**src/rtl/minv_pkg.sv**
```systemverilog
// Shared definitions for the modular-inversion host sequencer.
package minv_pkg;

    localparam int WORDS = 8;   // 32-bit words per operand
    localparam int DW    = 32;  // datapath word width

    typedef enum logic [3:0] {
        S_IDLE,
        S_LOAD_U,
        S_LOAD_P,
        S_CHECK,
        S_START,
        S_WAIT,
        S_READ,
        S_SEND,
        S_ABORT
    } state_e;

    localparam logic [1:0] ERR_NONE    = 2'd0;
    localparam logic [1:0] ERR_EVEN_P  = 2'd1;
    localparam logic [1:0] ERR_ZERO_U  = 2'd2;
    localparam logic [1:0] ERR_TIMEOUT = 2'd3;

endpackage

```
**src/rtl/minv_watchdog.sv**
```systemverilog
// Clearable, saturating cycle counter; flags when LIMIT-1 has been reached.
module minv_watchdog #(
    parameter int LIMIT = 100000
) (
    input  logic clk,
    input  logic rst,
    input  logic clr_i,
    input  logic en_i,
    output logic expired_o
);

    localparam int TW = (LIMIT > 1) ? $clog2(LIMIT) : 1;

    logic [TW-1:0] cnt_q, cnt_d;

    // Next count: clear has priority; increment stops at all-ones.
    always_comb begin
        cnt_d = cnt_q;
        if (clr_i)
            cnt_d = '0;
        else if (en_i && (cnt_q != '1))
            cnt_d = cnt_q + TW'(1);
    end

    // Counter register.
    always_ff @(posedge clk) begin
        if (rst) cnt_q <= '0;
        else     cnt_q <= cnt_d;
    end

    assign expired_o = (cnt_q == TW'(LIMIT - 1));

endmodule

```
**src/rtl/minv_host_seq.sv**
```systemverilog
// Host sequencer: streams U and P into the MINV engine, starts it, waits for
// completion and streams the 8 result words back out.
module minv_host_seq
    import minv_pkg::*;
#(
    parameter int TIMEOUT = 100000
) (
    input  logic          clk,
    input  logic          rst,
    input  logic          in_valid,
    output logic          in_ready,
    input  logic [DW-1:0] in_data,
    output logic          load_we,
    output logic          load_sel,
    output logic [2:0]    load_addr,
    output logic [DW-1:0] load_data,
    output logic          minv_en,
    input  logic          minv_rdy,
    output logic [2:0]    res_addr,
    input  logic [DW-1:0] res_data,
    output logic          out_valid,
    input  logic          out_ready,
    output logic [DW-1:0] out_data,
    output logic          out_last,
    output logic          busy,
    output logic          err,
    output logic [1:0]    err_code
);

    localparam logic [2:0] LAST = 3'(WORDS - 1);

    state_e        state_q, state_d;
    logic [2:0]    idx_q, idx_d;
    logic          nz_q, nz_d;        // OR of all U words seen so far
    logic          p0_q, p0_d;        // bit 0 of P word 0 (oddness)
    logic          err_q, err_d;
    logic [1:0]    code_q, code_d;
    logic          cap_q, cap_d;      // result word already captured in this SEND
    logic [DW-1:0] data_q, data_d;
    logic          rdy_en_q;          // holds in_ready low through the reset cycle
    logic          we_q, sel_q;
    logic [2:0]    waddr_q;
    logic [DW-1:0] wdata_q;
    logic          accept;
    logic          wd_clr, wd_en, wd_exp;

    minv_watchdog #(.LIMIT(TIMEOUT)) u_wd (
        .clk       (clk),
        .rst       (rst),
        .clr_i     (wd_clr),
        .en_i      (wd_en),
        .expired_o (wd_exp)
    );

    assign in_ready = rdy_en_q & (state_q inside {S_IDLE, S_LOAD_U, S_LOAD_P});
    assign accept   = in_valid & in_ready;

    // Next-state and datapath control for the whole operation.
    always_comb begin
        state_d = state_q;
        idx_d   = idx_q;
        nz_d    = nz_q;
        p0_d    = p0_q;
        err_d   = err_q;
        code_d  = code_q;
        cap_d   = cap_q;
        data_d  = data_q;
        wd_clr  = 1'b0;
        wd_en   = 1'b0;
        case (state_q)
            S_IDLE: begin
                if (accept) begin
                    err_d   = 1'b0;
                    code_d  = ERR_NONE;
                    nz_d    = |in_data;
                    idx_d   = 3'd1;
                    state_d = S_LOAD_U;
                end
            end
            S_LOAD_U: begin
                if (accept) begin
                    nz_d  = nz_q | (|in_data);
                    idx_d = idx_q + 3'd1;
                    if (idx_q == LAST) state_d = S_LOAD_P;
                end
            end
            S_LOAD_P: begin
                if (accept) begin
                    if (idx_q == 3'd0) p0_d = in_data[0];
                    idx_d = idx_q + 3'd1;
                    if (idx_q == LAST) state_d = S_CHECK;
                end
            end
            S_CHECK: begin
                // Even modulus takes precedence over a zero operand.
                if (!p0_q) begin
                    err_d   = 1'b1;
                    code_d  = ERR_EVEN_P;
                    state_d = S_ABORT;
                end else if (!nz_q) begin
                    err_d   = 1'b1;
                    code_d  = ERR_ZERO_U;
                    state_d = S_ABORT;
                end else begin
                    state_d = S_START;
                end
            end
            S_START: begin
                wd_clr  = 1'b1;
                state_d = S_WAIT;
            end
            S_WAIT: begin
                wd_en = 1'b1;
                // Completion beats a coincident timeout.
                if (minv_rdy) begin
                    idx_d   = 3'd0;
                    state_d = S_READ;
                end else if (wd_exp) begin
                    err_d   = 1'b1;
                    code_d  = ERR_TIMEOUT;
                    state_d = S_ABORT;
                end
            end
            S_READ: begin
                cap_d   = 1'b0;
                state_d = S_SEND;
            end
            S_SEND: begin
                // Result RAM output is only valid in the first SEND cycle, so
                // latch it there and serve the copy while stalled.
                if (!cap_q) begin
                    data_d = res_data;
                    cap_d  = 1'b1;
                end
                if (out_ready) begin
                    cap_d = 1'b0;
                    if (idx_q == LAST) begin
                        idx_d   = 3'd0;
                        state_d = S_IDLE;
                    end else begin
                        idx_d   = idx_q + 3'd1;
                        state_d = S_READ;
                    end
                end
            end
            S_ABORT: state_d = S_IDLE;
            default: state_d = S_IDLE;
        endcase
    end

    // Control/status registers.
    always_ff @(posedge clk) begin
        if (rst) begin
            state_q  <= S_IDLE;
            idx_q    <= '0;
            nz_q     <= 1'b0;
            p0_q     <= 1'b0;
            err_q    <= 1'b0;
            code_q   <= ERR_NONE;
            cap_q    <= 1'b0;
            data_q   <= '0;
            rdy_en_q <= 1'b0;
        end else begin
            state_q  <= state_d;
            idx_q    <= idx_d;
            nz_q     <= nz_d;
            p0_q     <= p0_d;
            err_q    <= err_d;
            code_q   <= code_d;
            cap_q    <= cap_d;
            data_q   <= data_d;
            rdy_en_q <= 1'b1;
        end
    end

    // Each accepted operand beat becomes an engine register write one cycle later.
    always_ff @(posedge clk) begin
        if (rst) begin
            we_q    <= 1'b0;
            sel_q   <= 1'b0;
            waddr_q <= '0;
            wdata_q <= '0;
        end else begin
            we_q <= accept;
            if (accept) begin
                sel_q   <= (state_q == S_LOAD_P);
                waddr_q <= (state_q == S_IDLE) ? 3'd0 : idx_q;
                wdata_q <= in_data;
            end
        end
    end

    assign load_we   = we_q;
    assign load_sel  = sel_q;
    assign load_addr = waddr_q;
    assign load_data = wdata_q;
    assign minv_en   = (state_q == S_START);
    assign res_addr  = (state_q == S_READ) ? idx_q : 3'd0;
    assign out_valid = (state_q == S_SEND);
    assign out_data  = (out_valid && !cap_q) ? res_data : data_q;
    assign out_last  = out_valid && (idx_q == LAST);
    assign busy      = (state_q != S_IDLE);
    assign err       = err_q;
    assign err_code  = code_q;

endmodule

```
**config.mk**
```make
export PLATFORM = asap7
export DESIGN_NAME = minv_host_seq
export DESIGN_NICKNAME = d
export VERILOG_FILES = /design/src/rtl/minv_pkg.sv /design/src/rtl/minv_watchdog.sv /design/src/rtl/minv_host_seq.sv
export SDC_FILE = /design/constraint.sdc
export NUM_CORES = 1
export LEC_CHECK = 0
export BUFFER_PORTS_ARGS = -buffer_cell BUFx2_ASAP7_75t_R
export CAP_MARGIN = 20
export CORE_UTILIZATION = 45
export CORNER = BC
export CTS_CLUSTER_DIAMETER = 25
export CTS_CLUSTER_SIZE = 24
export DETAILED_ROUTE_END_ITERATION = 16
export PLACE_DENSITY_LB_ADDON = 0.2
export SKIP_LAST_GASP = 1
export SLEW_MARGIN = 20
export SYNTH_ARGS = -nofsm -noshare
export SYNTH_HDL_FRONTEND = slang
export SYNTH_SLANG_ARGS = --single-unit
```
**constraint.sdc**
```tcl
# times in ps, capacitances in fF
create_clock -name clk -period 664 [get_ports clk]
set_input_delay 132.8 -clock clk [delete_from_list [all_inputs] [get_ports clk]]
set_output_delay 132.8 -clock clk [all_outputs]
set_load 2 [all_outputs]
```
==> key figures, run 1 <==
Run
  • # Max-Cap Violations: 0

Finish
  • # nets final: 714
  • Design area: 79.3 µm²
  • Area delta synth->final: 19.3%
  • Core Util, Final: 55.2%
  • Fillers: 769
  • Fraction of final layout cells sized beyond drive strength 1: 52.2%
  • Ant. Diodes: 0

Synthesis
  • Area contributors post-synth: DFFHQNx1 (44%), OA211x2 (6.7%), AND2x2 (6.2%)
  • Yosys cell types: 32
  • Synthesized area: 66.5 µm²
  • FF+latch count, synth: 100
  • Syn Nets: 587
  • Synth warn: 1
  • Asr flop ratio synth: 0%
  • Syn Inst Count: 518
  • Largest area contributor in the netlist: DFFHQNx1
  • Yosys top cell area share: 43.9%
  • Avg Inst Size Synth: 0.128 µm²
  • Sequential share of the synthesized area: 43.9%
  • Top FF cell, synth: DFFHQNx1

Drt
  • Drt initial violations: 126
  • DR WL/cell: 1.81 µm
  • DR vias: 4849
  • Vias per inst: 6.57
  • WL final: 1340 µm
  • Initial DRT Pass Iterations: 4
  • DRT antenna net count: 0
  • Post-route DRC: 0

Power
  • Leak Pwr: 0.0512 µW
  • Max VDD drop: 1.73 mV
  • Pwr Density: 6010 nW/µm²
  • Pwr Total: 476 µW

Global routing
  • Global-route wire length before repair: 2070 µm
  • Overall routing resource usage: 8.07%
  • Vias in the first global route: 4520
  • Global route overflow: 0
  • Largest net degree at the start of global routing: 68

Critical path
  • Critical path required time: 531 ps
  • Startpoint types: flip-flop
  • Crit Path Class: flip-flop to output port
  • Setup crit end kind: output port
  • CP max FO: 64
  • Arrival time of the worst setup path: 339 ps

Floorplan
  • Std-Cell Rows: 44
  • Die area: 200 µm²
  • Die Height: 14.2 µm
  • Boundary Pins: 149
  • Die width: 14.2 µm
  • CORE AREA: 144 µm²
  • Initial core utilization: 46.2%

Clocking
  • Setup bufs post-CTS: 0
  • Clock Pin Slew Worst Setup and Hold Paths: 20 ps
  • CTS tree: done
  • H-tree levels: 3
  • CTS-repair resized insts: 0
  • Total CTS buffers: 9
  • Clk sink count: 100
  • Hold_buf cts: 0
  • CTS Root Cell: BUFx4
  • Largest buffer count on any clock path: 2
  • Insertion delay to the later sink of the worst-skew pair: 49 ps

STA
  • TNS Setup: 0 ps
  • Max Clock Freq: 2120 MHz
  • Post-route clock period utilization: 71.1%
  • Slew Limit Fails: 0
  • Hold Worst Slack: 35.9 ps
  • Clock Skews: 3.02 ps
  • Slew Limit Headroom: 21.6%
  • Final Hold Fails: 0
  • Minimum clock period: 472 ps
  • Final setup viols: 0
  • Slew @ Worst Pin: 251 ps
  • RSZ-0062 raised after global routing: false

Outcome
  • Outcome: completed

Placed design
  • GPL Wtd Cong: 0.601
  • DPL Wire Length: 992 µm
  • IO Port Bufs: 148
  • Post-DP Area: 77.3 µm²

Min path
  • Worst hold path type: flip-flop to flip-flop
## area by class of cell
| type | instances | area [µm²] | area share [%] |
|---|---|---|---|
| Clock buffer | 15 | 1.81 | 2.28 |
| Clock inverter | 1 | 0.117 | 0.147 |
| Inverter | 67 | 2.96 | 3.73 |
| Multi-Input combinational cell | 318 | 31.8 | 40.1 |
| Sequential cell | 100 | 29.2 | 36.8 |
| Tap cell | 88 | 2.57 | 3.24 |
| Timing Repair Buffer | 149 | 10.9 | 13.7 |
## metal layers
| layer | vias up | wire [µm] | track usage, % |
|---|---|---|---|
| M1 | 1976 | - | - |
| M5 | 0 | 90 | 3.76 |
| M3 | 301 | 552 | 14.0 |
| M6 | 0 | 0 | 0 |
| M4 | 99 | 161 | 3.65 |
| M2 | 2473 | 533 | 18.6 |
| M7 | - | 0 | 0 |
## sequential cells by signal (all words and copies together) (netlist names)
name        flops
u_wd.cnt_q     17
idx_q           3
err             1
state_q         4
cap_q           1
load_data      32
load_we         1
p0_q            1
nz_q            1
data_q         32
load_addr       3
rdy_en_q        1
load_sel        1
err_code        2
## metrics by stage
step	setup slack, ps	cells
floorplan	356	518
global placement	271	722
detailed placement	268	722
CTS	213	738
global route	187	738
finish	192	738
## critical path, cell delays in order, from the launching register on
cell and delay (ps):
DFFHQNx1 73, NOR2x1 25, AND3x1 24, NAND2x2 65, OA21x2 38, BUFx2 17
## cell usage after synthesis (2+ instances only)
| cell | instances |
|---|---|
| AND2x2 | 47 |
| AND3x1 | 18 |
| AND4x1 | 9 |
| AO21x1 | 7 |
| AO221x1 | 2 |
| AOI211x1 | 3 |
| AOI21x1 | 4 |
| BUFx2 | 27 |
| BUFx3 | 5 |
| DFFHQNx1 | 100 |
| INVx1 | 65 |
| INVx2 | 2 |
| NAND2x1 | 46 |
| NOR2x1 | 11 |
| NOR3x1 | 2 |
| OA211x2 | 38 |
| OA21x2 | 40 |
| OAI21x1 | 5 |
| OAI22x1 | 2 |
| OR2x2 | 38 |
| OR3x1 | 12 |
| OR4x1 | 14 |
| OR5x1 | 9 |
| XNOR2x2 | 3 |
| XOR2x2 | 2 |
## report_power, final
group | total [µW] | internal (µW) | switching [µW]
Combinational | 89.2 | 46.0 | 43.1
Clock | 140 | 66.8 | 73.5
Sequential | 247 | 239 | 7.49
Total | 476 | 352 | 124
## cell families after synthesis
group           after synthesis  share of synthesized area (%)
compound gates              104                           17.8
xor+xnor                      5                           1.21
buf+inv                     100                           8.29
flops                       100                           43.9
simple gates                209                           28.8
## cells in the final DEF, fill, tap and decap left out, drive strengths merged, types with 3 or more instances in the layout
cell / netlist / routed
OR2: 38 / 38
XNOR2: 3 / 3
BUF: 33 / 164
AND2: 47 / 47
OA21: 40 / 40
AOI21: 4 / 4
AOI211: 3 / 3
INV: 67 / 68
NAND2: 47 / 47
OR3: 12 / 12
OR4: 14 / 14
DFFHQN: 100 / 100
OA211: 38 / 38
OR5: 9 / 9
AND3: 19 / 19
AND4: 9 / 9
NOR2: 11 / 11
AO21: 7 / 7
OAI21: 5 / 5
## worst paths after layout
path / slack (ps) / cells past startpoint / endpoint / from
max: 192 / 5 / out_data[20] / state_q[0]
min: 36 / 1 / err / err
max reg2reg: 347 / 5 / idx_q[2] / state_q[0]
min reg2reg: 36 / 1 / err / err
Power figures use the tool's default switching activity.
==> run 2, diff against run 1 <==
==> constraint.sdc (replaced) <==
# times in ps, capacitances in fF
create_clock -name clk -period 452 [get_ports clk]
set_input_delay 90.4 -clock clk [delete_from_list [all_inputs] [get_ports clk]]
set_output_delay 90.4 -clock clk [all_outputs]
set_load 2 [all_outputs]
==> run 2 against run 1 <==
Final area up 1.0%. Power increased by 55%. Global-route usage is essentially flat. Count of clock-buffer cells in the layout decreased by 3. Combinational power increased by 46%. Setup slack worse by 140 ps. Via count about the same. Clock skew increased by 0.95 ps. Register-to-register slack worse by 190 ps. First-iteration DRC count fell by 3.2%.
==> key figures, run 2 (same netlist as run 1, synthesis figures left out) <==
STA
  • RSZ-0062 raised after global routing: false
  • Final setup viols: 0
  • Final Hold Fails: 0
  • Slew Limit Fails: 0
  • Clock Skews: 3.97 ps
  • Post-route clock period utilization: 87.5%
  • TNS Setup: 0 ps
  • Max Clock Freq: 2530 MHz
  • Slew Limit Headroom: 35.6%
  • Slew @ Worst Pin: 206 ps
  • Minimum clock period: 395 ps

Drt
  • DR vias: 4845
  • WL final: 1340 µm
  • Vias per inst: 6.54
  • DRT antenna net count: 0
  • Drt initial violations: 122
  • Post-route DRC: 0
  • Initial DRT Pass Iterations: 4
  • DR WL/cell: 1.80 µm

Global routing
  • Vias in the first global route: 4483
  • Largest net degree at the start of global routing: 49
  • Overall routing resource usage: 8.08%
  • Global-route wire length before repair: 2090 µm
  • Global route overflow: 0

Min path
  • Worst hold path type: flip-flop to flip-flop

Floorplan
  • Initial core utilization: 46.2%
  • Std-Cell Rows: 44
  • Die width: 14.2 µm
  • CORE AREA: 144 µm²
  • Die area: 200 µm²
  • Die Height: 14.2 µm
  • Boundary Pins: 149

Clocking
  • Setup bufs post-CTS: 0
  • Total CTS buffers: 9
  • CTS Root Cell: BUFx4
  • Hold_buf cts: 0
  • H-tree levels: 3
  • Clk sink count: 100
  • Clock Pin Slew Worst Setup and Hold Paths: 22 ps
  • Insertion delay to the later sink of the worst-skew pair: 50 ps
  • CTS-repair resized insts: 0
  • CTS tree: done
  • Largest buffer count on any clock path: 2

Critical path
  • Reg2reg setup slack: 157 ps
  • Arrival time of the worst setup path: 305 ps
  • Startpoint types: flip-flop
  • CP max FO: 37
  • Setup crit end kind: output port
  • Critical path required time: 362 ps
  • Crit Path Class: flip-flop to output port

Finish
  • Fraction of final layout cells sized beyond drive strength 1: 52.4%
  • Commonest non-fill, non-tap cells in the layout: BUFx2 (148), DFFHQNx1 (100), INVx1 (65)
  • Commonest non-fill, non-tap cell in the layout: BUFx2
  • Ant. Diodes: 0
  • # nets final: 717
  • Design area: 80.1 µm²
  • Area delta synth->final: 20.5%

Power
  • Combinational power share: 17.6%
  • Pwr Density: 9240 nW/µm²
  • Max VDD drop: 3.04 mV
  • Net Switching: 194 µW
  • Leak Pwr: 0.0523 µW
  • Flop pwr share: 48.9%
  • P_int: 546 µW
  • Clock share of power: 33.5%
  • Switching share of power: 26.2%

Placed design
  • DPL Wire Length: 1010 µm
  • IO Port Bufs: 148
  • Post-DP Area: 77.7 µm²
  • GPL Wtd Cong: 0.607

Run
  • # Max-Cap Violations: 0

Outcome
  • Outcome: completed
## run 2: layout make-up
type | count | area (µm²)
Inverter | 67 | 2.96
Multi-Input combinational cell | 318 | 31.8
Clock buffer | 12 | 2.03
Fill cell | 760 | 63.6
Clock inverter | 4 | 0.394
Tap cell | 88 | 2.57
Timing Repair Buffer | 152 | 11.2
Sequential cell | 100 | 29.2
## run 2: layer usage
metal | wire length, µm | vias up | GRT usage, %
M7 | 0 | - | 0
M6 | 0 | 0 | 0
M5 | 96 | 0 | 4.04
M4 | 149 | 95 | 3.30
M3 | 540 | 290 | 13.5
M2 | 550 | 2478 | 19.3
M1 | - | 1982 | -
## run 2: critical path: stages (launching register included)
cell	delay, ps
DFFHQNx1	73
NOR2x1	24
AND3x1	24
NAND2x2	43
BUFx6f	35
NAND2x1	10
OA21x2	15
BUFx2	16
## run 2: final timing paths
path,startpoint,cells past startpoint,end
hold reg to reg,err_code[0],1,err_code[0]
setup / recovery,state_q[0],7,out_data[31]
hold / removal,err_code[0],1,err_code[0]
setup reg to reg,state_q[0],6,idx_q[2]
## run 2: through the flow
step                utilization, %  setup slack [ps]  hold WS (ps)  total power (µW)  instances
CTS                           55.7              60.8          36.5               744        741
finish                        55.7              56.6          36.5               740        741
global route                  55.7              46.3          37.7               759        741
global placement              54.0               122          35.2               504        725
detailed placement            54.0               117          35.4               505        725
floorplan                        -               186          34.1               471        518
## run 2: power by group through the flow
stage,clock (µW),sequential (µW),combinational [µW]
4_1_cts,252,362,131
3_5_place_dp,0,376,130
3_3_place_gp,0,375,129
6_report,248,362,130
2_1_floorplan,0,371,101
5_1_grt,260,363,137
==> run 3, diff against run 2 <==
--- a/config.mk
+++ b/config.mk
@@ -5,6 +5,7 @@
 export SDC_FILE = /design/constraint.sdc
 export NUM_CORES = 1
 export LEC_CHECK = 0
+export ABC_AREA = 1
 export BUFFER_PORTS_ARGS = -buffer_cell BUFx2_ASAP7_75t_R
 export CAP_MARGIN = 20
 export CORE_UTILIZATION = 45
==> run 3 against run 2 <==
Die area up 16%. Critical path depth unchanged. Routed wire length up 16%. Hold slack better by 4.9 ps. Flip-flop and latch count unchanged. Via count up 12%. Final area up 14%. Synthesized area up 18%. Critical path type unchanged. First-iteration DRC count down 58%.
==> key figures, run 3 <==
Outcome
  • Outcome: completed

Floorplan
  • CORE AREA: 171 µm²
  • Boundary Pins: 149
  • Std-Cell Rows: 48
  • Die Height: 15.2 µm
  • Die area: 231 µm²
  • Die width: 15.2 µm
  • Initial core utilization: 46.0%

Critical path
  • Worst Setup SP: state_q[0]
  • Cell mode on critical path: NOR2x2
  • Crit Path Class: flip-flop to output port
  • Startpoint types: flip-flop
  • Buf/Inv on CP: 3
  • Critical Path Max Stage Delay: 64 ps
  • Largest delay share family, worst path: simple AND/OR/NAND/NOR gates
  • Setup crit end kind: output port
  • CP max FO: 45
  • Worst-path cell chain: NOR2x2 -> INVx4 -> NOR2x2 -> NAND2x2 -> BUFx6f -> OA21x2 -> BUFx2
  • Arrival time of the worst setup path: 302 ps
  • Critical Path Slowest Stage Cell: DFFHQNx1
  • R2r startpoint: state_q[0]
  • Critical path required time: 362 ps

Synthesis
  • FF+latch count, synth: 100
  • Top FF cell, synth: DFFHQNx1
  • Yosys cell types: 30
  • Avg Inst Size Synth: 0.129 µm²
  • Synth warn: 1
  • Asr flop ratio synth: 0%
  • Sequential share of the synthesized area: 37.1%
  • Area contributors post-synth: DFFHQNx1 (37%), OA21x2 (13%), NAND2x1 (8.7%)
  • Most frequent cell after synthesis: DFFHQNx1
  • Top post-synthesis cells by count: DFFHQNx1 (100), OA21x2 (99), INVx1 (87), NAND2x1 (78), NOR2x1 (40)
  • Yosys top cell area share: 37.1%
  • Syn Nets: 679
  • Synthesized area: 78.6 µm²
  • Syn Inst Count: 610
  • Largest area contributor in the netlist: DFFHQNx1

STA
  • Max Clock Freq: 2550 MHz
  • Minimum clock period: 392 ps
  • TNS Setup: 0 ps
  • PnR worst setup slack: 59.7 ps
  • Clock Skews: 3.92 ps
  • Final Hold Fails: 0
  • Slew Limit Fails: 0
  • RSZ-0062 raised after global routing: false
  • Slew Limit Headroom: 61.3%
  • Post-route clock period utilization: 86.8%
  • Final setup viols: 0
  • Slew @ Worst Pin: 124 ps

Placed design
  • Post-DP Area: 89.6 µm²
  • GPL Wtd Cong: 0.584
  • IO Port Bufs: 148
  • Pre-CTS WS: 127 ps
  • DPL Wire Length: 1210 µm

Clocking
  • CTS Root Cell: BUFx4
  • Total CTS buffers: 9
  • Setup bufs post-CTS: 0
  • Hold_buf cts: 0
  • H-tree levels: 3
  • CTS-repair resized insts: 0
  • Largest buffer count on any clock path: 2
  • CTS tree: done
  • Clock Pin Slew Worst Setup and Hold Paths: 23 ps
  • Insertion delay to the later sink of the worst-skew pair: 50 ps
  • Clk sink count: 100

Finish
  • Ant. Diodes: 0
  • Core Util, Final: 53.7%
  • Commonest non-fill, non-tap cells in the layout: BUFx2 (149), DFFHQNx1 (100), OA21x2 (99)
  • Multi-input logic area: 42.3 µm²
  • Fraction of final layout cells sized beyond drive strength 1: 45.4%
  • Commonest non-fill, non-tap cell in the layout: BUFx2
  • Design area: 91.7 µm²
  • Seq. cell area: 29.2 µm²
  • # nets final: 815
  • Fillers: 885
  • Area delta synth->final: 16.7%

Global routing
  • Vias in the first global route: 5233
  • Largest net degree at the start of global routing: 46
  • Overall routing resource usage: 8.24%
  • Global-route wire length before repair: 2480 µm
  • Global route overflow: 0

Drt
  • Initial DRT Pass Iterations: 4
  • Post-route DRC: 0
  • DRT antenna net count: 0
  • Vias per inst: 6.38
  • DR vias: 5404
  • WL final: 1550 µm
  • Drt initial violations: 51
  • DR WL/cell: 1.83 µm

Run
  • # Max-Cap Violations: 0

Power
  • Leak Pwr: 0.0597 µW
  • Pwr Density: 10800 nW/µm²
  • Max VDD drop: 2.79 mV

Min path
  • Worst hold path type: flip-flop to flip-flop
  • Min-delay src: u_wd.cnt_q[9]
## run 3: cells by family after synthesis
family	after synthesis	synth area share, %
buf+inv	119	9.13
flops	100	37.1
xor+xnor	8	1.63
compound gates	162	21.7
simple gates	221	30.4
## run 3: power breakdown
group	internal (µW)	leakage (µW)	switching [µW]
Combinational	154	0.0416	208
Sequential	384	0.0164	24.1
Clock	105	0.00173	118
Total	644	0.0597	350
## run 3: final timing paths
path	endpoint	slack, ps	cells past startpoint
max	out_data[0]	60	7
min	u_wd.cnt_q[9]	41	1
max reg2reg	u_wd.cnt_q[3]	167	8
min reg2reg	u_wd.cnt_q[9]	41	1
## run 3: final cells by class
class                      count  share of cell area [%]
tap                           96                    3.05
multi-input combinational    391                    46.1
sequential                   100                    31.8
clock buffer                  13                    1.94
inverter                      91                    4.50
clock inverter                 3                   0.318
timing repair buffer         153                    12.3
## run 3: through the flow
stage               hold WS (ps)  std cells  total power (µW)
floorplan                   38.9        610               722
finish                      41.4        847               994
global route                44.0        847              1030
global placement            39.7        831               781
CTS                         41.4        847               999
detailed placement          40.9        831               785
## run 3: metal layers
layer,vias to the layer above,share of wire [%],track usage (%),wire (µm)
M2,2786,41,19.6,629
M6,0,0,0,0
M5,0,6.1,3.57,95
M7,-,0,0,0
M3,310,44,15.2,676
M1,2204,-,-,-
M4,104,9.7,2.08,151
